--- src/rtl/nash_pkg.sv ---
// rtl/nash_pkg.sv - shared types and width helpers for the Nash permutation engine
// Purpose: FSM state encoding, key byte field positions, table size derivation.
// Ports: none (package).
package nash_pkg;

  typedef enum logic [1:0] {
    IDLE = 2'd0,
    LOAD = 2'd1,
    RUN  = 2'd2
  } nash_fsm_e;

  // Bit of a key byte carrying the transform flag; next_state sits in the low bits.
  localparam int KEY_T_BIT = 7;

  // Entries per colour table.
  function automatic int nash_entries(input int state_width);
    return 1 << state_width;
  endfunction

  // Load counter spans both colours, so it needs one bit more than the state.
  function automatic int nash_cnt_width(input int state_width);
    return state_width + 1;
  endfunction

endpackage

--- src/rtl/nash_perm_table.sv ---
// rtl/nash_perm_table.sv - red/blue permutation table storage
// Purpose: two 2^STATE_WIDTH x (STATE_WIDTH+1) arrays of {transform, next_state}.
// Ports:
//   i_clk    clock
//   i_we     write enable
//   i_waddr  {colour, index}; colour 0 = red, 1 = blue
//   i_wdata  {transform, next_state}
//   i_raddr  shared read index
//   o_red    red entry at i_raddr (combinational)
//   o_blue   blue entry at i_raddr (combinational)
module nash_perm_table
  import nash_pkg::*;
#(
  parameter int STATE_WIDTH = 4
) (
  input  logic                   i_clk,
  input  logic                   i_we,
  input  logic [STATE_WIDTH:0]   i_waddr,
  input  logic [STATE_WIDTH:0]   i_wdata,
  input  logic [STATE_WIDTH-1:0] i_raddr,
  output logic [STATE_WIDTH:0]   o_red,
  output logic [STATE_WIDTH:0]   o_blue
);

  localparam int N = nash_entries(STATE_WIDTH);

  // No reset: contents are only trusted once a full load has completed.
  logic [STATE_WIDTH:0] r_red  [N];
  logic [STATE_WIDTH:0] r_blue [N];

  always_ff @(posedge i_clk) begin
    if (i_we) begin
      if (i_waddr[STATE_WIDTH]) begin
        r_blue[i_waddr[STATE_WIDTH-1:0]] <= i_wdata;
      end else begin
        r_red[i_waddr[STATE_WIDTH-1:0]] <= i_wdata;
      end
    end
  end

  assign o_red  = r_red[i_raddr];
  assign o_blue = r_blue[i_raddr];

endmodule

--- src/rtl/nash_perm_engine.sv ---
// rtl/nash_perm_engine.sv - Nash autokey bit engine with runtime-loaded tables
// Purpose: loads red/blue tables from a key byte stream, then steps the cipher
//          state one bit per handshake in encrypt or decrypt mode.
// Ports:
//   clk, rst_n                    clock, async active-low reset
//   load_start                    pulse, (re)start table load
//   key_valid/key_data/key_ready  key byte stream; load_done pulses after last byte
//   tables_valid                  tables hold a complete key
//   decrypt, resync               mode select, state resync pulse
//   in_valid/in_bit/in_ready      input bit stream
//   out_valid/out_bit/out_ready   registered result bit stream
//   state_o                       current cipher state
module nash_perm_engine
  import nash_pkg::*;
#(
  parameter int STATE_WIDTH = 4,
  parameter int INIT_STATE  = 0
) (
  input  logic                   clk,
  input  logic                   rst_n,
  input  logic                   load_start,
  input  logic                   key_valid,
  input  logic [7:0]             key_data,
  output logic                   key_ready,
  output logic                   load_done,
  output logic                   tables_valid,
  input  logic                   decrypt,
  input  logic                   resync,
  input  logic                   in_valid,
  input  logic                   in_bit,
  output logic                   in_ready,
  output logic                   out_valid,
  output logic                   out_bit,
  input  logic                   out_ready,
  output logic [STATE_WIDTH-1:0] state_o
);

  localparam int                     CW       = nash_cnt_width(STATE_WIDTH);
  localparam logic [CW-1:0]          LAST_CNT = '1;
  localparam logic [STATE_WIDTH-1:0] INIT     = STATE_WIDTH'(INIT_STATE);

  nash_fsm_e              r_fsm;
  nash_fsm_e              w_fsm_nxt;
  logic [CW-1:0]          r_cnt;
  logic                   r_tables_valid;
  logic                   r_load_done;
  logic                   r_out_valid;
  logic                   r_out_bit;
  logic [STATE_WIDTH-1:0] r_state;

  logic                   w_key_ready;
  logic                   w_in_ready;
  logic                   w_key_hs;
  logic                   w_last;
  logic                   w_in_hs;
  logic [STATE_WIDTH:0]   w_red;
  logic [STATE_WIDTH:0]   w_blue;
  logic                   w_t;
  logic                   w_p;
  logic [STATE_WIDTH-1:0] w_ns;
  logic                   w_unused;

  // load_start overrides any same-cycle handshake on either stream.
  assign w_key_hs = key_valid && (r_fsm == LOAD) && !load_start;
  assign w_last   = w_key_hs && (r_cnt == LAST_CNT);
  assign w_in_hs  = in_valid && w_in_ready && !load_start;

  nash_perm_table #(
    .STATE_WIDTH(STATE_WIDTH)
  ) u_table (
    .i_clk  (clk),
    .i_we   (w_key_hs),
    .i_waddr(r_cnt),
    .i_wdata({key_data[KEY_T_BIT], key_data[STATE_WIDTH-1:0]}),
    .i_raddr(r_state),
    .o_red  (w_red),
    .o_blue (w_blue)
  );

  // Transform always comes from red; the plaintext bit picks the successor colour.
  assign w_t  = w_red[STATE_WIDTH];
  assign w_p  = decrypt ? (in_bit ^ w_t) : in_bit;
  assign w_ns = w_p ? w_red[STATE_WIDTH-1:0] : w_blue[STATE_WIDTH-1:0];

  // Blue transform and the spare key bits carry no meaning for the step.
  assign w_unused = &{1'b0, key_data, w_blue[STATE_WIDTH]};

  always_ff @(posedge clk or negedge rst_n) begin
    if (!rst_n) begin
      r_fsm <= IDLE;
    end else begin
      r_fsm <= w_fsm_nxt;
    end
  end

  always_comb begin
    w_fsm_nxt   = r_fsm;
    w_key_ready = 1'b0;
    w_in_ready  = 1'b0;
    case (r_fsm)
      IDLE: ;
      LOAD: begin
        w_key_ready = 1'b1;
        if (w_last) w_fsm_nxt = RUN;
      end
      RUN: begin
        w_in_ready = !r_out_valid || out_ready;
      end
      default: w_fsm_nxt = IDLE;
    endcase
    if (load_start) w_fsm_nxt = LOAD;
  end

  always_ff @(posedge clk or negedge rst_n) begin
    if (!rst_n) begin
      r_cnt          <= '0;
      r_tables_valid <= 1'b0;
      r_load_done    <= 1'b0;
      r_out_valid    <= 1'b0;
      r_out_bit      <= 1'b0;
      r_state        <= INIT;
    end else begin
      r_load_done <= 1'b0;
      if (load_start) begin
        r_tables_valid <= 1'b0;
        r_out_valid    <= 1'b0;
        r_cnt          <= '0;
      end else begin
        if (w_key_hs) begin
          if (w_last) begin
            r_cnt          <= '0;
            r_load_done    <= 1'b1;
            r_tables_valid <= 1'b1;
            r_state        <= INIT;
          end else begin
            r_cnt <= r_cnt + 1'b1;
          end
        end
        // Output bit is in ^ t in both modes; only the successor choice differs.
        if (w_in_hs) begin
          r_out_bit   <= in_bit ^ w_t;
          r_out_valid <= 1'b1;
          r_state     <= w_ns;
        end else if (r_out_valid && out_ready) begin
          r_out_valid <= 1'b0;
        end
        // Placed last so resync wins the state update over a coincident step.
        if (resync && (r_fsm == RUN)) begin
          r_state <= INIT;
        end
      end
    end
  end

  assign key_ready    = w_key_ready;
  assign in_ready     = w_in_ready;
  assign load_done    = r_load_done;
  assign tables_valid = r_tables_valid;
  assign out_valid    = r_out_valid;
  assign out_bit      = r_out_bit;
  assign state_o      = r_state;

endmodule
--- config.mk ---
export PLATFORM = asap7
export DESIGN_NAME = nash_perm_engine
export DESIGN_NICKNAME = d
export VERILOG_FILES = /design/src/rtl/nash_pkg.sv /design/src/rtl/nash_perm_table.sv /design/src/rtl/nash_perm_engine.sv
export SDC_FILE = /design/constraint.sdc
export NUM_CORES = 1
export LEC_CHECK = 0
export BUFFER_PORTS_ARGS = -buffer_cell BUFx4_ASAP7_75t_R
export CORE_UTILIZATION = 60
export CORNER = TC
export DETAILED_ROUTE_END_ITERATION = 12
export HOLD_SLACK_MARGIN = 10.0
export PLACE_DENSITY_LB_ADDON = 0.25
export SLEW_MARGIN = 15
export SYNTH_ARGS = -nofsm -noshare
export SYNTH_HDL_FRONTEND = slang
export SYNTH_SLANG_ARGS = --single-unit
--- constraint.sdc ---
# times in ps, capacitances in fF
create_clock -name clk -period 380 [get_ports clk]
set_clock_uncertainty 5 [all_clocks]
set_input_delay 76 -clock clk [delete_from_list [all_inputs] [get_ports clk]]
set_output_delay 76 -clock clk [all_outputs]
set_load 5 [all_outputs]
==> results.toml, run 1 <==
[global_route]
grt_pass1_wl_mm = 3.369
gr-total-overflow = 0
grt_pass1_vias = 6924
grt_max_degree = 37
grtUsageTotal_pct = 10.49

[die]
die_h_um = 15.83
die_area_um2 = 250.6
rows = 50
core_area_um2 = 185.9
initial_utilization_pct = 61.74
pin_count = 27
die_w_um = 15.83

[drt]
drtIter0Drc = 191
routed-wl-m3_mm = 1.033
drtPass1Iterations = 4
ant_nets = 0
dr.max_layer_used = "M5"
routedWlPerCell_um = 2.064
vias_per_cell = 7.441
num_vias = 7597
route.detailed.drc = 0
wl_m2_um = 819
routed-wl-m4_um = 218
wl_mm = 2.107

[run_status]
status = "finished, final reports clean"

[timing]
finalSetupViolations = 0
tightest_slew_ps = 103.4
hold_violations = 0
rsz0062_at_grt = "no"
hold_ws_ps = 15.13
relSlewSlack_pct = 67.68
period_needed_ps = 360.5
final-max-slew-violation-count = 0
timing.final.crit_share_pct = 94.88
setup_tns_ps = 0
timing.final.ws_setup_ps = 19.46
fmax_ghz = 2.774

[clocking]
postCtsSetupRepairBufs = 0
cts-root-buf = "BUFx4"
clockBufferDepth = 2
clk_latency_ps = 85
numCtsBuffers = 17
cts_max_level = 4
post_cts_resize_count = 0
cts_sinks = 159
postCtsHoldBufs = 3
cts_tree = "built"
clk_pin_slew_ps = 16

[worst_setup_path]
endpoint_kind = "output pin"
cp_slowest_cell = "DFFASRHQNx1"
cp-startpoint = "state_o[3]"
r2r_start = "state_o[0]"
startpoint_type = "register"
cp.required_ps = 299
path_class = "register to output pin"
worstPathArrival_ps = 280
crit_path_max_incr_delay_ps = 92
r2r_slack_ps = 25
cp_max_fo = 12
path_cells = "INVx1, BUFx3, BUFx4"

[synth]
synthArstFlopShare_pct = 9.434
postSynthCellCount = 897
ys_ff_latch = 159
syn-mean-instance-area_um2 = 0.1280
ys_types = 36
yosysWarnings = 1
yosys.area.top_type = "DFFHQNx1"
synth.area.top_cells = "DFFHQNx1, AO21x1, NOR2x1"
seq_area_frac_synth_pct = 41.54
netlist_area_um2 = 114.8
ys.flop_type = "DFFHQNx1"
synth_top_area_share_pct = 36.59

[final_layout]
antennaDiodeCount = 0
drive_above_1_share_pct = 25.41
nNetsFinal = 925
area_growth_pct = 7.165
fin_area_um2 = 123.0

[place]
routabilityCongestion = 0.6219
placed_cell_area_um2 = 117.0
place_ws_ps = 32.26
dp_hpwl_mm = 1.421
portBuffers = 23

[power]
power_density_nw_per_um2 = 9787
irDropWorstVdd_mv = 4.797
power_mw = 1.204
p_leak_nw = 113.7

[hold_path]
min_from = "out_ready"
hold_path_class = "input port to register"

[flow_run]
cap_violations = 0
-- metrics by stage --
stage	utilization, %	instances
after floorplan	-	911
after global placement	62.96	986
after detailed placement	62.96	986
after CTS	66.16	1021
after global routing	66.16	1021
final	66.16	1021
-- synth_stat cells (all sizes together), types with 3 or more instances --
master / number
NAND2: 90
DFFASRHQN: 15
BUF: 64
XNOR2: 3
DFFHQN: 144
OR5: 4
AND4: 8
AOI211: 14
OR3: 34
AO221: 3
AO21: 133
OR4: 6
AO211: 8
OR2: 12
OA21: 32
NOR2: 126
AND3: 15
INV: 75
AND2: 38
OA211: 57
-- sequential cells by signal, indices dropped and copies added, names as in the netlist --
name            flops
out_valid           1
r_cnt               5
u_table.r_blue     64
tables_valid        1
load_done           1
r_fsm               2
out_bit             1
u_table.r_red      80
state_o             4
-- placed cells by master, fill, tap and decap left out, drive strengths merged, types with 2 or more instances in the layout --
master     instances
DFFHQN           144
AO21             133
NOR2             126
NAND2             90
INV               79
BUF               70
OA211             57
AND2              38
OR3               34
OA21              32
AND3              15
DFFASRHQN         15
TIEHI             15
AOI211            14
OR2               12
AND4               8
AO211              8
OR4                6
OR5                4
XNOR2              3
AO221              3
AOI21              2
OA33               2
AO33               2
OAI21              2
AO32               2
AND5               2
-- worst max-delay path, delay by kind of cell, from the launching register on --
kind / cells / cell delay, ps
buffers and inverters: 3 / 101
flip-flops: 1 / 92
-- power by group --
part | internal, mW | switching (mW) | total [mW]
logic | 0.0871 | 0.0681 | 0.155
registers | 0.535 | 0.0309 | 0.566
clock network | 0.292 | 0.190 | 0.483
-- worst paths after layout --
| kind | endpoint | depth (start not counted) |
|---|---|---|
| max reg2reg | state_o[3] | 7 |
| min reg2reg | u_table.r_blue[11][1] | 2 |
| max | state_o[3] | 3 |
| max in group asynchronous | state_o[3] | 3 |
| min in group asynchronous | out_bit | 3 |
| min | out_valid | 3 |
-- metal layers --
layer	track usage, %	vias to the layer above
M1	-	3028
M5	2.264	0
M7	0	-
M6	0	0
M3	21.22	421
M2	24.87	4116
M4	2.608	32
-- final cells by class --
type	count	area (um2)
fill	913	62.90
multi-input combinational	598	58.33
sequential	159	47.68
clock buffer	28	5.380
timing repair buffer	42	4.316
inverter	75	3.353
tap	100	2.916
tie	15	0.6561
clock inverter	4	0.3645
-- kinds of logic (layout without fill, tap and decap cells) --
| logic type | count (synthesis) | after routing | synth area share (%) |
|---|---|---|---|
| DFF | 159 | 159 | 41.54 |
| other | 1 | 15 | 0.03811 |
| AOI/OAI and AO/OA | 260 | 260 | 24.54 |
| xor gates and xnor gates | 3 | 3 | 0.4192 |
| buffers and inverters | 139 | 149 | 7.597 |
| and+or+nand+nor | 335 | 335 | 25.86 |
Note: power is estimated with default switching activity, not from simulation.
==> run 2, diff against run 1 <==
--- a/config.mk
+++ b/config.mk
@@ -11,7 +11,7 @@
 export DETAILED_ROUTE_END_ITERATION = 12
 export HOLD_SLACK_MARGIN = 10.0
 export PLACE_DENSITY_LB_ADDON = 0.25
-export SLEW_MARGIN = 15
+export SLEW_MARGIN = 10
 export SYNTH_ARGS = -nofsm -noshare
 export SYNTH_HDL_FRONTEND = slang
 export SYNTH_SLANG_ARGS = --single-unit
==> constraint.sdc (replaced) <==
# times in ps, capacitances in fF
create_clock -name clk -period 380 [get_ports clk]
set_clock_uncertainty 5 [all_clocks]
set_input_delay 57 -clock clk [delete_from_list [all_inputs] [get_ports clk]]
set_output_delay 57 -clock clk [all_outputs]
set_load 5 [all_outputs]
==> run 2 against run 1 <==
Critical path depth increased by 1. Highest routed layer unchanged. Combinational power about the same. Fmax decreased by 1.2%. Non-clock buffer count increased by 1. Worst setup slack got worse by 4.5 ps. Core utilization decreased by 0.078 points. Largest power group unchanged. Critical endpoint is now state_o[1].
==> results.toml, run 2 (same netlist as run 1, synthesis figures left out) <==
[run_status]
status = "finished, final reports clean"

[die]
pin_count = 27
die_h_um = 15.83
die_w_um = 15.83
rows = 50
core_area_um2 = 185.9
initial_utilization_pct = 61.74
die_area_um2 = 250.6

[global_route]
grt_max_degree = 47
grtUsageTotal_pct = 10.65
grt_pass1_vias = 7159
gr-total-overflow = 0
grt_pass1_wl_mm = 3.434

[drt]
ant_nets = 0
drtIter0Drc = 143
vias_per_cell = 7.597
drtPass1Iterations = 5
routedWlPerCell_um = 2.099
num_vias = 7764
route.detailed.drc = 0
routed-wl-m4_um = 221
routed-wl-m3_mm = 1.080
wl_mm = 2.145
wl_m2_um = 804

[place]
routabilityCongestion = 0.6195
dp_hpwl_mm = 1.440
portBuffers = 23

[timing]
final-max-slew-violation-count = 0
hold_violations = 0
tightest_slew_ps = 109.6
setup_tns_ps = 0
rsz0062_at_grt = "no"
fmax_ghz = 2.739
timing.final.crit_share_pct = 96.07
relSlewSlack_pct = 65.75
hold_ws_ps = 19.68
finalSetupViolations = 0
period_needed_ps = 365.1

[worst_setup_path]
path_cells = "INVx1, BUFx3, BUFx3, BUFx4"
startpoint_type = "register"
critPathBufInv = 4
cp_slowest_cell = "DFFASRHQNx1"
endpoint_kind = "output pin"
cp_max_fo = 12
crit_top_cell = "BUFx3"
r2r_cells = 7
cp.required_ps = 318
cp_top_family = "buffers and inverters"
worstPathArrival_ps = 303
crit_path_max_incr_delay_ps = 64
crit_cells = 4
path_class = "register to output pin"

[final_layout]
multi_input_area_um2 = 58.33
largest_reg_flops = 80
layout_common_cells = "DFFHQNx1, AO21x1, NOR2x1, NAND2x1, INVx1"
drive_above_1_share_pct = 25.49
n_fill_cell = 880
final_common_cell = "DFFHQNx1"
antennaDiodeCount = 0
seqCellArea_um2 = 47.68
area_growth_pct = 7.037
nNetsFinal = 926

[power]
power_density_nw_per_um2 = 9796
pwr-share-seq_pct = 47.1
p_int_mw = 0.9155
p_clk_share_pct = 39.9
swShare_pct = 23.91
power.share.combinational_pct = 13.0
p_sw_mw = 0.2878
p_leak_nw = 112.7
irDropWorstVdd_mv = 4.379

[clocking]
postCtsHoldBufs = 6
clk_pin_slew_ps = 16
clockBufferDepth = 2
clk_latency_ps = 85
cts_max_level = 4
postCtsSetupRepairBufs = 0
post_cts_resize_count = 0
numCtsBuffers = 17
cts-root-buf = "BUFx4"
cts_sinks = 159
cts_tree = "built"

[flow_run]
cap_violations = 0

[hold_path]
hold_path_class = "input port to register"
hold_depth = 3
==> run 2: cell count changes in the layout (fill, tap and decap cells not counted), sizes merged <==
cell,delta
INV,+1
==> run 2: final timing paths <==
check,slack [ps],startpoint,endpoint
worst min-delay path,20,load_start,r_fsm[0]
worst min register to register,60,u_table.r_blue[11][1],u_table.r_blue[11][1]
min in group asynchronous,24,rst_n,load_done
worst max-delay path,15,state_o[1],state_o[1]
worst max register to register,27,state_o[0],state_o[3]
max in group asynchronous,315,rst_n,state_o[3]
==> run 2: power groups by stage <==
stage / logic, mW / registers, mW / clock network, mW
final: 0.157 / 0.566 / 0.481
after global routing: 0.163 / 0.568 / 0.498
after CTS: 0.155 / 0.567 / 0.484
after detailed placement: 0.153 / 0.580 / 0
after floorplan: 0.139 / 0.576 / 0
after global placement: 0.150 / 0.580 / 0
==> run 2: cell type report <==
type | count | share of cell area [%]
Timing Repair Buffer | 43 | 3.382
Multi-Input combinational cell | 598 | 47.48
Inverter | 75 | 2.730
Clock inverter | 5 | 0.3560
Tie cell | 15 | 0.5341
Clock buffer | 27 | 4.332
Tap cell | 100 | 2.374
Sequential cell | 159 | 38.81
==> run 2: worst reg2reg max path, stage delays in order (launching register included) <==
cell	delay [ps]
DFFASRHQNx1	77
BUFx6f	39
AND2x2	35
AO211x2	24
AO33x2	43
OR4x1	54
AO221x1	37
AO32x1	30
==> run 2: stage by stage <==
step | utilization [%] | instance area, um2 | worst slack [ps] | instances | total power, mW
floorplan | - | 115.4 | 71.61 | 911 | 0.7148
global placement | 62.67 | 116.5 | 34.65 | 982 | 0.7301
detailed placement | 62.67 | 116.5 | 33.07 | 982 | 0.7334
CTS | 66.01 | 122.7 | 15.05 | 1020 | 1.206
global route | 66.09 | 122.9 | 3.846 | 1022 | 1.230
finish | 66.09 | 122.9 | 14.93 | 1022 | 1.203
==> run 2: per-layer routing <==
layer | GRT usage (%) | vias up | part of all wire, %
M7 | 0 | - | 0
M6 | 0 | 0 | 0
M5 | 2.264 | 0 | 1.8
M4 | 2.878 | 39 | 10
M3 | 22.01 | 458 | 50
M2 | 24.49 | 4237 | 37
M1 | - | 3030 | -
